**src/rtl/mul2_signed_arbiter_pkg.sv**
```systemverilog
// mul2_signed_arbiter_pkg: shared widths and defaults for the arbitrated 2x2 signed multiplier
//   MUL2_W       operand width of the shared multiplier
//   PROD_W       width of the signed product
//   NREQ_DEFAULT default number of requesters
package mul2_signed_arbiter_pkg;
    localparam int MUL2_W       = 2;
    localparam int PROD_W       = 4;
    localparam int NREQ_DEFAULT = 4;
endpackage

```
**src/rtl/mul2_signed_arbiter_mul2_signed.sv**
```systemverilog
// mul2_signed: combinational 2x2 signed multiplier
//   a, b  signed 2-bit operands
//   p     signed 4-bit product (exact for every operand pair)
module mul2_signed
    import mul2_signed_arbiter_pkg::*;
(
    input  logic signed [MUL2_W-1:0] a,
    input  logic signed [MUL2_W-1:0] b,
    output logic signed [PROD_W-1:0] p
);
    // sign-extend before multiplying so the truncated product stays exact
    assign p = PROD_W'(a) * PROD_W'(b);
endmodule

```
**src/rtl/mul2_signed_arbiter.sv**
```systemverilog
// mul2_signed_arbiter: round-robin arbiter sharing one 2x2 signed multiplier behind a one-entry result register
//   clk, rst_n            clock, asynchronous active-low reset
//   req_valid/req_ready   per-requester handshake (req_ready one-hot or zero)
//   req_a, req_b          packed signed 2-bit operands, requester i at [2i+1:2i]
//   rsp_valid/rsp_ready   result handshake
//   rsp_out, rsp_id       signed product and owning requester index
module mul2_signed_arbiter
    import mul2_signed_arbiter_pkg::*;
#(
    parameter int NREQ = NREQ_DEFAULT,
    parameter int IDW  = $clog2(NREQ)
) (
    input  logic                     clk,
    input  logic                     rst_n,
    input  logic [NREQ-1:0]          req_valid,
    output logic [NREQ-1:0]          req_ready,
    input  logic [MUL2_W*NREQ-1:0]   req_a,
    input  logic [MUL2_W*NREQ-1:0]   req_b,
    output logic                     rsp_valid,
    input  logic                     rsp_ready,
    output logic [PROD_W-1:0]        rsp_out,
    output logic [IDW-1:0]           rsp_id
);
    logic [IDW-1:0]    rr_ptr_q, rr_ptr_d, rsp_id_q, rsp_id_d, grant_idx, cand;
    logic [PROD_W-1:0] rsp_out_q, rsp_out_d, prod;
    logic [MUL2_W-1:0] op_a, op_b;
    logic              rsp_valid_q, rsp_valid_d, found, slot_free, accept;

    // scan downward in offset so the nearest valid requester at/after rr_ptr wins
    always_comb begin
        found     = 1'b0;
        grant_idx = '0;
        cand      = '0;
        for (int k = NREQ - 1; k >= 0; k--) begin
            cand = IDW'((int'(rr_ptr_q) + k) % NREQ);
            if (req_valid[cand]) begin
                found     = 1'b1;
                grant_idx = cand;
            end
        end
    end

    always_comb begin
        op_a = '0;
        op_b = '0;
        for (int k = 0; k < NREQ; k++) begin
            if (grant_idx == IDW'(k)) begin
                op_a = req_a[k*MUL2_W +: MUL2_W];
                op_b = req_b[k*MUL2_W +: MUL2_W];
            end
        end
    end

    mul2_signed u_mul (
        .a (op_a),
        .b (op_b),
        .p (prod)
    );

    // rst_n gates the grant so req_ready is held low during reset
    always_comb begin
        slot_free   = !rsp_valid_q || rsp_ready;
        accept      = rst_n && slot_free && found;
        req_ready   = accept ? NREQ'(1) << grant_idx : '0;
        rsp_valid_d = accept ? 1'b1 : (rsp_ready ? 1'b0 : rsp_valid_q);
        rsp_out_d   = accept ? prod : rsp_out_q;
        rsp_id_d    = accept ? grant_idx : rsp_id_q;
        rr_ptr_d    = accept ? ((grant_idx == IDW'(NREQ - 1)) ? '0 : grant_idx + 1'b1) : rr_ptr_q;
    end

    always_ff @(posedge clk or negedge rst_n) begin
        if (!rst_n) begin
            rsp_valid_q <= 1'b0;
            rsp_out_q   <= '0;
            rsp_id_q    <= '0;
            rr_ptr_q    <= '0;
        end else begin
            rsp_valid_q <= rsp_valid_d;
            rsp_out_q   <= rsp_out_d;
            rsp_id_q    <= rsp_id_d;
            rr_ptr_q    <= rr_ptr_d;
        end
    end

    assign rsp_valid = rsp_valid_q;
    assign rsp_out   = rsp_out_q;
    assign rsp_id    = rsp_id_q;
endmodule
```
**config.mk**
```make
export PLATFORM = asap7
export DESIGN_NAME = mul2_signed_arbiter
export DESIGN_NICKNAME = d
export VERILOG_FILES = /design/src/rtl/mul2_signed_arbiter_pkg.sv /design/src/rtl/mul2_signed_arbiter_mul2_signed.sv /design/src/rtl/mul2_signed_arbiter.sv
export SDC_FILE = /design/constraint.sdc
export NUM_CORES = 1
export LEC_CHECK = 0
export ABC_AREA = 1
export BUFFER_PORTS_ARGS = -buffer_cell BUFx2_ASAP7_75t_R
export CORE_MARGIN = 0.75
export CORE_UTILIZATION = 38
export CORNER = BC
export CTS_BUF_LIST = BUFx16f_ASAP7_75t_R
export DETAILED_ROUTE_END_ITERATION = 10
export MAX_ROUTING_LAYER = M5
export PLACE_DENSITY = 0.68
export SKIP_CTS_REPAIR_TIMING = 1
export SYNTH_ARGS = -nofsm -noshare
export SYNTH_HDL_FRONTEND = slang
export SYNTH_SLANG_ARGS = --single-unit
```
**constraint.sdc**
```tcl
# times in ps, capacitances in fF
create_clock -name clk -period 290 [get_ports clk]
set_input_delay 14.5 -clock clk [delete_from_list [all_inputs] [get_ports clk]]
set_output_delay 14.5 -clock clk [all_outputs]
set_load 5 [all_outputs]
```
Word level (Yosys, flattened, before mapping)
Cells that the tools add are included.
Widths: inputs -> output; s select.
Storage, ports and cells
  output and inout bits: 11
  bits in registers: 9
  bits of input ports: 23
  word-level logic and storage cells: 51
Cells by class
  $lt $le $gt $ge: 4
  shifts and indexed selects: 1
  multiplexer cells: 28
  equal/unequal tests: 3
  reductions and logical operators: 6
  add/subtract/negate cells: 4
  multipliers: 1
Operators with widths (count)
  $mux 2: 13
  $lt 2x3->1 const B: 4
  $mux 1: 10
  $bmux 1 s2: 4
  $add 2x1->2 const B: 2
  $add 2x2->2 const B: 2
  $eq 2x2->1 const B: 2
  $mul 2x2->4: 1
  $mux 4: 1
  $shl 1x2->4 const A: 1
  $eq 2x1->1 const B: 1
  $logic_and 1x1->1: 2
  $logic_not 2->1: 1
  $reduce_bool 2->1: 1
  $logic_not 1->1: 1
  $logic_or 1x1->1: 1

Longest topological paths before layout
Gate-level depths: netlist of the first run.
  depth in word-level cells: 13
  gate-level depth with buffers: 19
  mapped depth without buffers: 16

Cells and area by module
Synthesis of the first run repeated with hierarchy kept, for this count alone.
Second synthesis, totals
  cells, all modules: 147
  area, all modules: 15.746 sq um
Modules (own cells, without submodules)
  mul2_signed_arbiter: instances 1, seq. area each 3.412 sq um, area each 14.390 sq um, cells an instance 133
  mul2_signed: instances 1, seq. area each 0.000 sq um, area each 1.356 sq um, cells an instance 14

Least setup slack after synthesis of the first run
No wires, ideal clock.
  path kind: reg2reg
  start: reg rr_ptr_q[0]
  end: reg rsp_out_q[2] (netlist: rsp_out[2])
  clock period less this slack: 279.2 ps
  data required time: 274.9 ps
  slack: 10.8 ps
  stages on the path, launching flop included: 18
  arrival time: 264.0 ps
  path buffers: 3
  setup time: 15.1 ps
  path through: DFFASRHQNx1 -> BUFx6f -> BUFx12f -> XOR2x1 -> OAI21x1 -> NAND2x2 -> NOR2x2 -> NAND2x2 -> INVx2 -> OAI21x1 -> BUFx6f -> NOR2x2 -> NAND2x1 -> NAND2x1 -> NOR2x1 -> INVx1 -> OR4x1 -> AOI21x1
Between the ends
  longest elaborated chain between the ends: 13
  elaborated cells between the ends (all ways): 33
  those cells by class: add/sub (3); mul (1); eq/ne (3); mux (24); reduce/logical (2)
RTL lines
  from (decl): RTL line mul2_signed_arbiter.sv:24  | logic [IDW-1:0] rr_ptr_q, rr_ptr_d, rsp_id_q, rsp_id_d, grant_idx, cand;
  from (signal assigned): RTL line mul2_signed_arbiter.sv:81  | rr_ptr_q <= rr_ptr_d;
  $add 2x2->2: RTL line mul2_signed_arbiter.sv:35  | cand = IDW'((int'(rr_ptr_q) + k) % NREQ);
  $bmux 1 s2: RTL line mul2_signed_arbiter.sv:36  | if (req_valid[cand]) begin
  $mux 1 (implied by the code): RTL line mul2_signed_arbiter.sv:36
  $mux 2 (4 in a row): RTL line mul2_signed_arbiter.sv:36
  $logic_not 2->1: RTL line mul2_signed_arbiter.sv:47  | if (grant_idx == IDW'(k)) begin
  $mux 2 (4 in a row): RTL line mul2_signed_arbiter.sv:47
  $mul 2x2->4: RTL line mul2_signed_arbiter_mul2_signed.sv:12  | assign p = PROD_W'(a) * PROD_W'(b);
  to (signal assigned): RTL line mul2_signed_arbiter.sv:79  | rsp_out_q <= rsp_out_d;
  to (decl): RTL line mul2_signed_arbiter.sv:25  | logic [PROD_W-1:0] rsp_out_q, rsp_out_d, prod;
Several ways; a longest one is shown, not always the timed one. The select of a mux whose other input is x is not followed.
A chain may end at the register's enable or synchronous reset.

Worst setup path in the final report of the first run
Same ends and word-level chain as after synthesis.

==> impl_metrics.py, run 1 <==
metrics = {
    "outcome": {
        "outcome": "completed",
    },
    "floorplan": {
        "ios": 34,
        "core_area_sq_um": 46.3,
        "num_rows": 25,
        "fp.dieW_um": 8.37,
        "initial_core_util_pct": 38.8,
        "die_area_sq_um": 70.1,
        "fp.dieH_um": 8.37,
    },
    "global_route": {
        "grt_first_pass_wirelength_um": 515,
        "grt_pass1_vias": 1253,
        "grt-busiest-layer": "M2",
        "grt_max_degree": 15,
        "use_m4_pct": 1.70,
        "use_m3_pct": 11.3,
        "grt-ovfl-total": 0,
        "gr-usage-all-layers_pct": 7.41,
        "gr-usage-m2_pct": 13.5,
    },
    "detailed_routing": {
        "firstDrtPassIters": 2,
        "vias_per_cell": 5.09,
        "vias": 1313,
        "drc": 0,
        "m3WireLength_um": 155,
        "routedWlPerCell_um": 1.21,
        "wl_m2_um": 132,
        "dr_wl_m4_um": 16,
        "drt_iter0_drc": 34,
        "drt_wl_total_um": 313,
        "drtAntennaViolNets": 0,
    },
    "synthesis": {
        "synth-seq-cells": 9,
        "syn_avg_cell_area_sq_um": 0.117,
        "synthCells": 153,
        "ys_seq_area_share_pct": 19.0,
        "yosys_warnings": 1,
        "ys_types": 31,
        "netlist_area_sq_um": 17.9,
    },
    "cts": {
        "cts_tree": "built",
        "numCtsBuffers": 3,
        "worstSkewPairLatency_ps": 26,
        "clock_sinks": 9,
        "clock-root-buffer": "BUFx16f",
        "clock_path_buffers": 2,
        "htreeDepth": 1,
        "clk_transition_reported_paths_ps": 6,
    },
    "placed_design": {
        "gp_congestion": 0.566,
        "place_hpwl_um": 251,
        "place.port_buffers": 33,
        "dp_slack_ps": 5.27,
    },
    "sta": {
        "tns_ps": 0,
        "timing.fmax_mhz": 3560,
        "skew_ps": 0.329,
        "setup_violations": 0,
        "tightest_slew_ps": 43.7,
        "rsz0062_at_grt": "yes",
        "fin_crit_ps": 281,
        "period_share_pct": 96.9,
        "finalMaxSlewViolations": 0,
        "hold_viol_final": 0,
        "fin_ws_ps": 8.91,
        "slew_headroom_pct": 86.3,
    },
    "setup_path": {
        "max_stage_delay_ps": 43,
        "cp.buffers_inverters": 5,
        "startpoint": "rr_ptr_q[0]",
        "critPathKind": "reg2reg",
        "cp_slowest_cell": "DFFASRHQNx1",
        "r2r_start": "rr_ptr_q[0]",
        "end_kind": "register",
        "cp_top_family": "simple AND/OR/NAND/NOR gates",
        "r2r_cells": 17,
        "worstSetupStartpointType": "register",
        "required_ps": 302,
        "cp.arrival_ps": 293,
        "critPathMaxFanout": 6,
        "cp_cell_sequence": "BUFx6f, BUFx3, AND2x2, OAI21x1, NAND2x2, NOR2x2, NAND2x2, INVx2, OAI21x1, BUFx6f, NOR2x2, NAND2x1, NAND2x1, NOR2x1, INVx1, OR4x1, AOI21x1",
        "crit_cells": 17,
    },
    "final_layout": {
        "antenna-diode-count": 0,
        "final_nets": 232,
        "syn2layout_area_growth_pct": 33.3,
        "layout-drive-gt1-share_pct": 40.4,
    },
    "worst_hold_path": {
        "hold_path.class": "in2async",
    },
    "job": {
        "maxCapViolCount": 0,
    },
}
## per-layer routing
| metal | up-vias | part of all wire (%) |
|---|---|---|
| M1 | 567 | - |
| M2 | 681 | 42 |
| M3 | 52 | 50 |
| M4 | 13 | 5.1 |
| M5 | 0 | 2.9 |
| M6 | 0 | 0 |
| M7 | - | 0 |
## stage by stage
| stage | hold WS (ps) | utilization, % | instances | cell area, sq um |
|---|---|---|---|---|
| after floorplan | -2.40 | - | 161 | 18.3 |
| after global placement | 19.5 | 47.1 | 244 | 21.8 |
| after detailed placement | 19.5 | 47.1 | 244 | 21.8 |
| after CTS | -10.6 | 49.3 | 248 | 22.8 |
| after global routing | 0.398 | 51.7 | 258 | 23.9 |
| final | 0.798 | 51.7 | 258 | 23.9 |
## cell type report
type	instances	area (sq um)
fillers	259	22.4
multi-input cells	110	12.3
inverters	26	1.28
clock buffers	3	0.962
tie cells	9	0.394
well taps	50	1.46
repair buffers	50	4.11
flip-flops and latches	9	3.41
clock inverters	1	0.0437
## flip-flops by register name, summed over array words and instances (netlist names)
name and cells:
rsp_out 4, rsp_valid 1, rr_ptr_q 2, rsp_id 2
## cell usage after synthesis
master,count,area share (%)
OR2x2,1,0.49
TIEHIx1,1,0.24
DFFASRHQNx1,9,19
NAND2x2,9,7.3
AND3x2,1,0.57
BUFx12f,2,2.9
NOR2x1,21,10
NOR3x1,2,1.8
INVx4,1,0.49
INVx6,1,0.65
AND3x4,1,1.1
NOR2x2,6,4.9
AOI22x1,1,0.81
OAI22x1,1,0.81
OAI21x1,6,3.9
INVx1,22,5.4
INVx2,2,0.65
OR3x2,1,0.57
OR4x1,2,1.1
AND3x1,5,2.4
AO21x2,1,0.57
BUFx2,1,0.41
AND2x2,3,1.5
BUFx3,1,0.49
NAND3x1,7,6.3
XNOR2x2,1,0.89
NAND2x1,26,13
AO21x1,6,2.9
BUFx6f,3,2.4
XOR2x1,2,1.9
AOI21x1,7,4.5
## cell usage in the layout (no fill, tap or decap), types with 3 or more instances in the layout
master / netlist / final
BUFx2: 1 / 34
INVx1: 22 / 23
NAND2x1: 26 / 23
NOR2x1: 21 / 21
NAND2x2: 9 / 12
BUFx3: 1 / 12
DFFASRHQNx1: 9 / 9
TIEHIx1: 1 / 9
AOI21x1: 7 / 7
NAND3x1: 7 / 7
OAI21x1: 6 / 6
AO21x1: 6 / 6
NOR2x2: 6 / 6
AND3x1: 5 / 5
BUFx6f: 3 / 4
AND2x2: 3 / 3
BUFx16f: 0 / 3
## path summary, 6_finish.rpt
| kind | slack [ps] | to |
|---|---|---|
| max | 9 | rsp_out[2] |
| min | 0.8 | rsp_out[3] |
| max reg2reg | 9 | rsp_out[2] |
| min reg2reg | 48 | rsp_out[0] |
| max in group asynchronous | 280 | rr_ptr_q[0] |
| min in group clk | 8 | rsp_valid |
## kinds of logic after synthesis
kind of cell    count (synthesis)  share of synthesized area [%]
buf+inv                        33                           13.4
compound gates                 22                           13.6
other cells                     1                          0.244
simple gates                   85                           50.9
xor+xnor                        3                           2.84
flops                           9                           19.0
Power of run 1 is left out: the tool's default activity adds up to more than one toggle a clock period on the data nets, which glitch-free logic cannot reach.
==> run 2, diff against run 1 <==
--- a/config.mk
+++ b/config.mk
@@ -8,12 +8,12 @@
 export ABC_AREA = 1
 export BUFFER_PORTS_ARGS = -buffer_cell BUFx2_ASAP7_75t_R
 export CORE_MARGIN = 0.75
-export CORE_UTILIZATION = 38
+export CORE_UTILIZATION = 33
 export CORNER = BC
 export CTS_BUF_LIST = BUFx16f_ASAP7_75t_R
 export DETAILED_ROUTE_END_ITERATION = 10
 export MAX_ROUTING_LAYER = M5
-export PLACE_DENSITY = 0.68
+export PLACE_DENSITY = 0.62
 export SKIP_CTS_REPAIR_TIMING = 1
 export SYNTH_ARGS = -nofsm -noshare
 export SYNTH_HDL_FRONTEND = slang
==> run 2 against run 1 <==
Against the previous run:
- cell area is 0.98% lower
- utilization down 7.4 points
- final cell count rose by 0.39%
- die area rose by 12%
- clock skew grew 0.15 ps
- largest cell class unchanged
==> impl_metrics.py, run 2 (synthesis gave the netlist of run 1 again) <==
metrics = {
    "cts": {
        "htreeDepth": 1,
        "cts_tree": "built",
        "numCtsBuffers": 3,
        "clock_sinks": 9,
        "clock-root-buffer": "BUFx16f",
        "clk_transition_reported_paths_ps": 6,
        "clock_path_buffers": 2,
        "worstSkewPairLatency_ps": 26,
    },
    "placed_design": {
        "gp_congestion": 0.599,
        "dp_cells": 248,
        "place_hpwl_um": 269,
        "place.port_buffers": 33,
    },
    "final_layout": {
        "largest_reg_flops": 4,
        "seq_area_sq_um": 3.41,
        "final_common_cell": "BUFx2",
        "fillCellCount": 308,
        "final_nets": 229,
        "layout_common_cells": "BUFx2, NAND2x1, INVx1",
        "instances_no_fill": 259,
        "antenna-diode-count": 0,
        "layout-drive-gt1-share_pct": 40.0,
        "multi_input_area_sq_um": 12.2,
        "syn2layout_area_growth_pct": 32.0,
    },
    "setup_path": {
        "critPathKind": "reg2reg",
        "end_kind": "register",
        "crit_top_cell": "NAND2x2",
        "cp_slowest_cell": "DFFASRHQNx1",
        "cp_top_family": "simple AND/OR/NAND/NOR gates",
        "required_ps": 302,
        "worstSetupStartpointType": "register",
        "critPathMaxFanout": 10,
        "cp.arrival_ps": 301,
        "cp_cell_sequence": "BUFx6f, BUFx3, XNOR2x2, NAND2x2, NAND2x2, NOR2x2, NAND2x2, INVx2, OAI21x1, BUFx2, NOR3x1, NOR2x2, NAND2x2, OAI21x1, NAND2x1, AOI21x1, AOI21x1",
        "max_stage_delay_ps": 41,
        "cp.buffers_inverters": 4,
    },
    "sta": {
        "timing.fmax_mhz": 3470,
        "fin_crit_ps": 288,
        "tightest_slew_ps": 45.2,
        "rsz0062_at_grt": "yes",
        "skew_ps": 0.476,
        "setup_violations": 0,
        "hold_viol_final": 0,
        "period_share_pct": 99.4,
        "slew_headroom_pct": 85.9,
        "finalMaxSlewViolations": 0,
    },
    "detailed_routing": {
        "firstDrtPassIters": 3,
        "vias": 1319,
        "drt_iter0_drc": 28,
        "drtAntennaViolNets": 0,
        "drc": 0,
        "routedWlPerCell_um": 1.25,
        "vias_per_cell": 5.09,
        "drt_wl_total_um": 325,
    },
    "floorplan": {
        "ios": 34,
        "initial_core_util_pct": 33.5,
        "fp.dieW_um": 8.87,
        "num_rows": 27,
        "core_area_sq_um": 53.5,
        "die_area_sq_um": 78.7,
        "fp.dieH_um": 8.87,
    },
    "global_route": {
        "grt-ovfl-total": 0,
        "grt_max_degree": 12,
        "gr-usage-all-layers_pct": 6.80,
        "grt_first_pass_wirelength_um": 527,
        "grt_pass1_vias": 1303,
    },
    "outcome": {
        "outcome": "completed",
    },
    "job": {
        "maxCapViolCount": 0,
    },
    "worst_hold_path": {
        "hold_path.class": "in2async",
    },
}
-- run 2: cell types whose count changed in the layout (fill, tap and decap cells not counted), sizes merged --
| cell | previous run | this run |
|---|---|---|
| BUF | 53 | 50 |
-- run 2: final cells by class --
type	instances	area share, %
multi-input cells	110	51.6
repair buffers	47	16.0
flip-flops and latches	9	14.4
well taps	54	6.65
inverters	26	5.42
clock buffers	3	4.06
tie cells	9	1.66
clock inverters	1	0.246
-- run 2: path summary, 6_finish.rpt --
check / from / to / slack (ps) / cells past startpoint
max: rr_ptr_q[0] / rsp_out[2] / 2 / 17
min reg2reg: rsp_out[0] / rsp_out[0] / 48 / 2
max in group asynchronous: rst_n / rsp_id[1] / 281 / 2
max reg2reg: rr_ptr_q[0] / rsp_out[2] / 2 / 17
min in group clk: rsp_ready / rsp_valid / 8 / 3
min: rst_n / rsp_valid / 0.4 / 2
-- run 2: per-stage QoR --
| step | hold WS, ps | worst slack (ps) | setup TNS, ps | area [sq um] | util, % |
|---|---|---|---|---|---|
| 6_report | 0.414 | 1.65 | 0 | 23.7 | 44.3 |
| 5_1_grt | 1.58 | -8.67 | -28.7 | 23.7 | 44.3 |
| 4_1_cts | -11.0 | -0.688 | -0.688 | 23.0 | 42.9 |
| 3_5_place_dp | 19.4 | 0.913 | 0 | 21.9 | 41.0 |
| 3_3_place_gp | 19.5 | 2.77 | 0 | 21.9 | 41.0 |
| 2_1_floorplan | -2.40 | 10.8 | 0 | 18.3 | - |
-- run 2: metal layers --
layer / vias up / routed length, um / track usage [%]
M7: - / 0 / -
M6: 0 / 0 / -
M5: 0 / 12 / 1.55
M4: 13 / 15 / 1.48
M3: 46 / 156 / 9.98
M2: 700 / 141 / 12.4
M1: 560 / - / -
Power of run 2 is left out for the same reason.
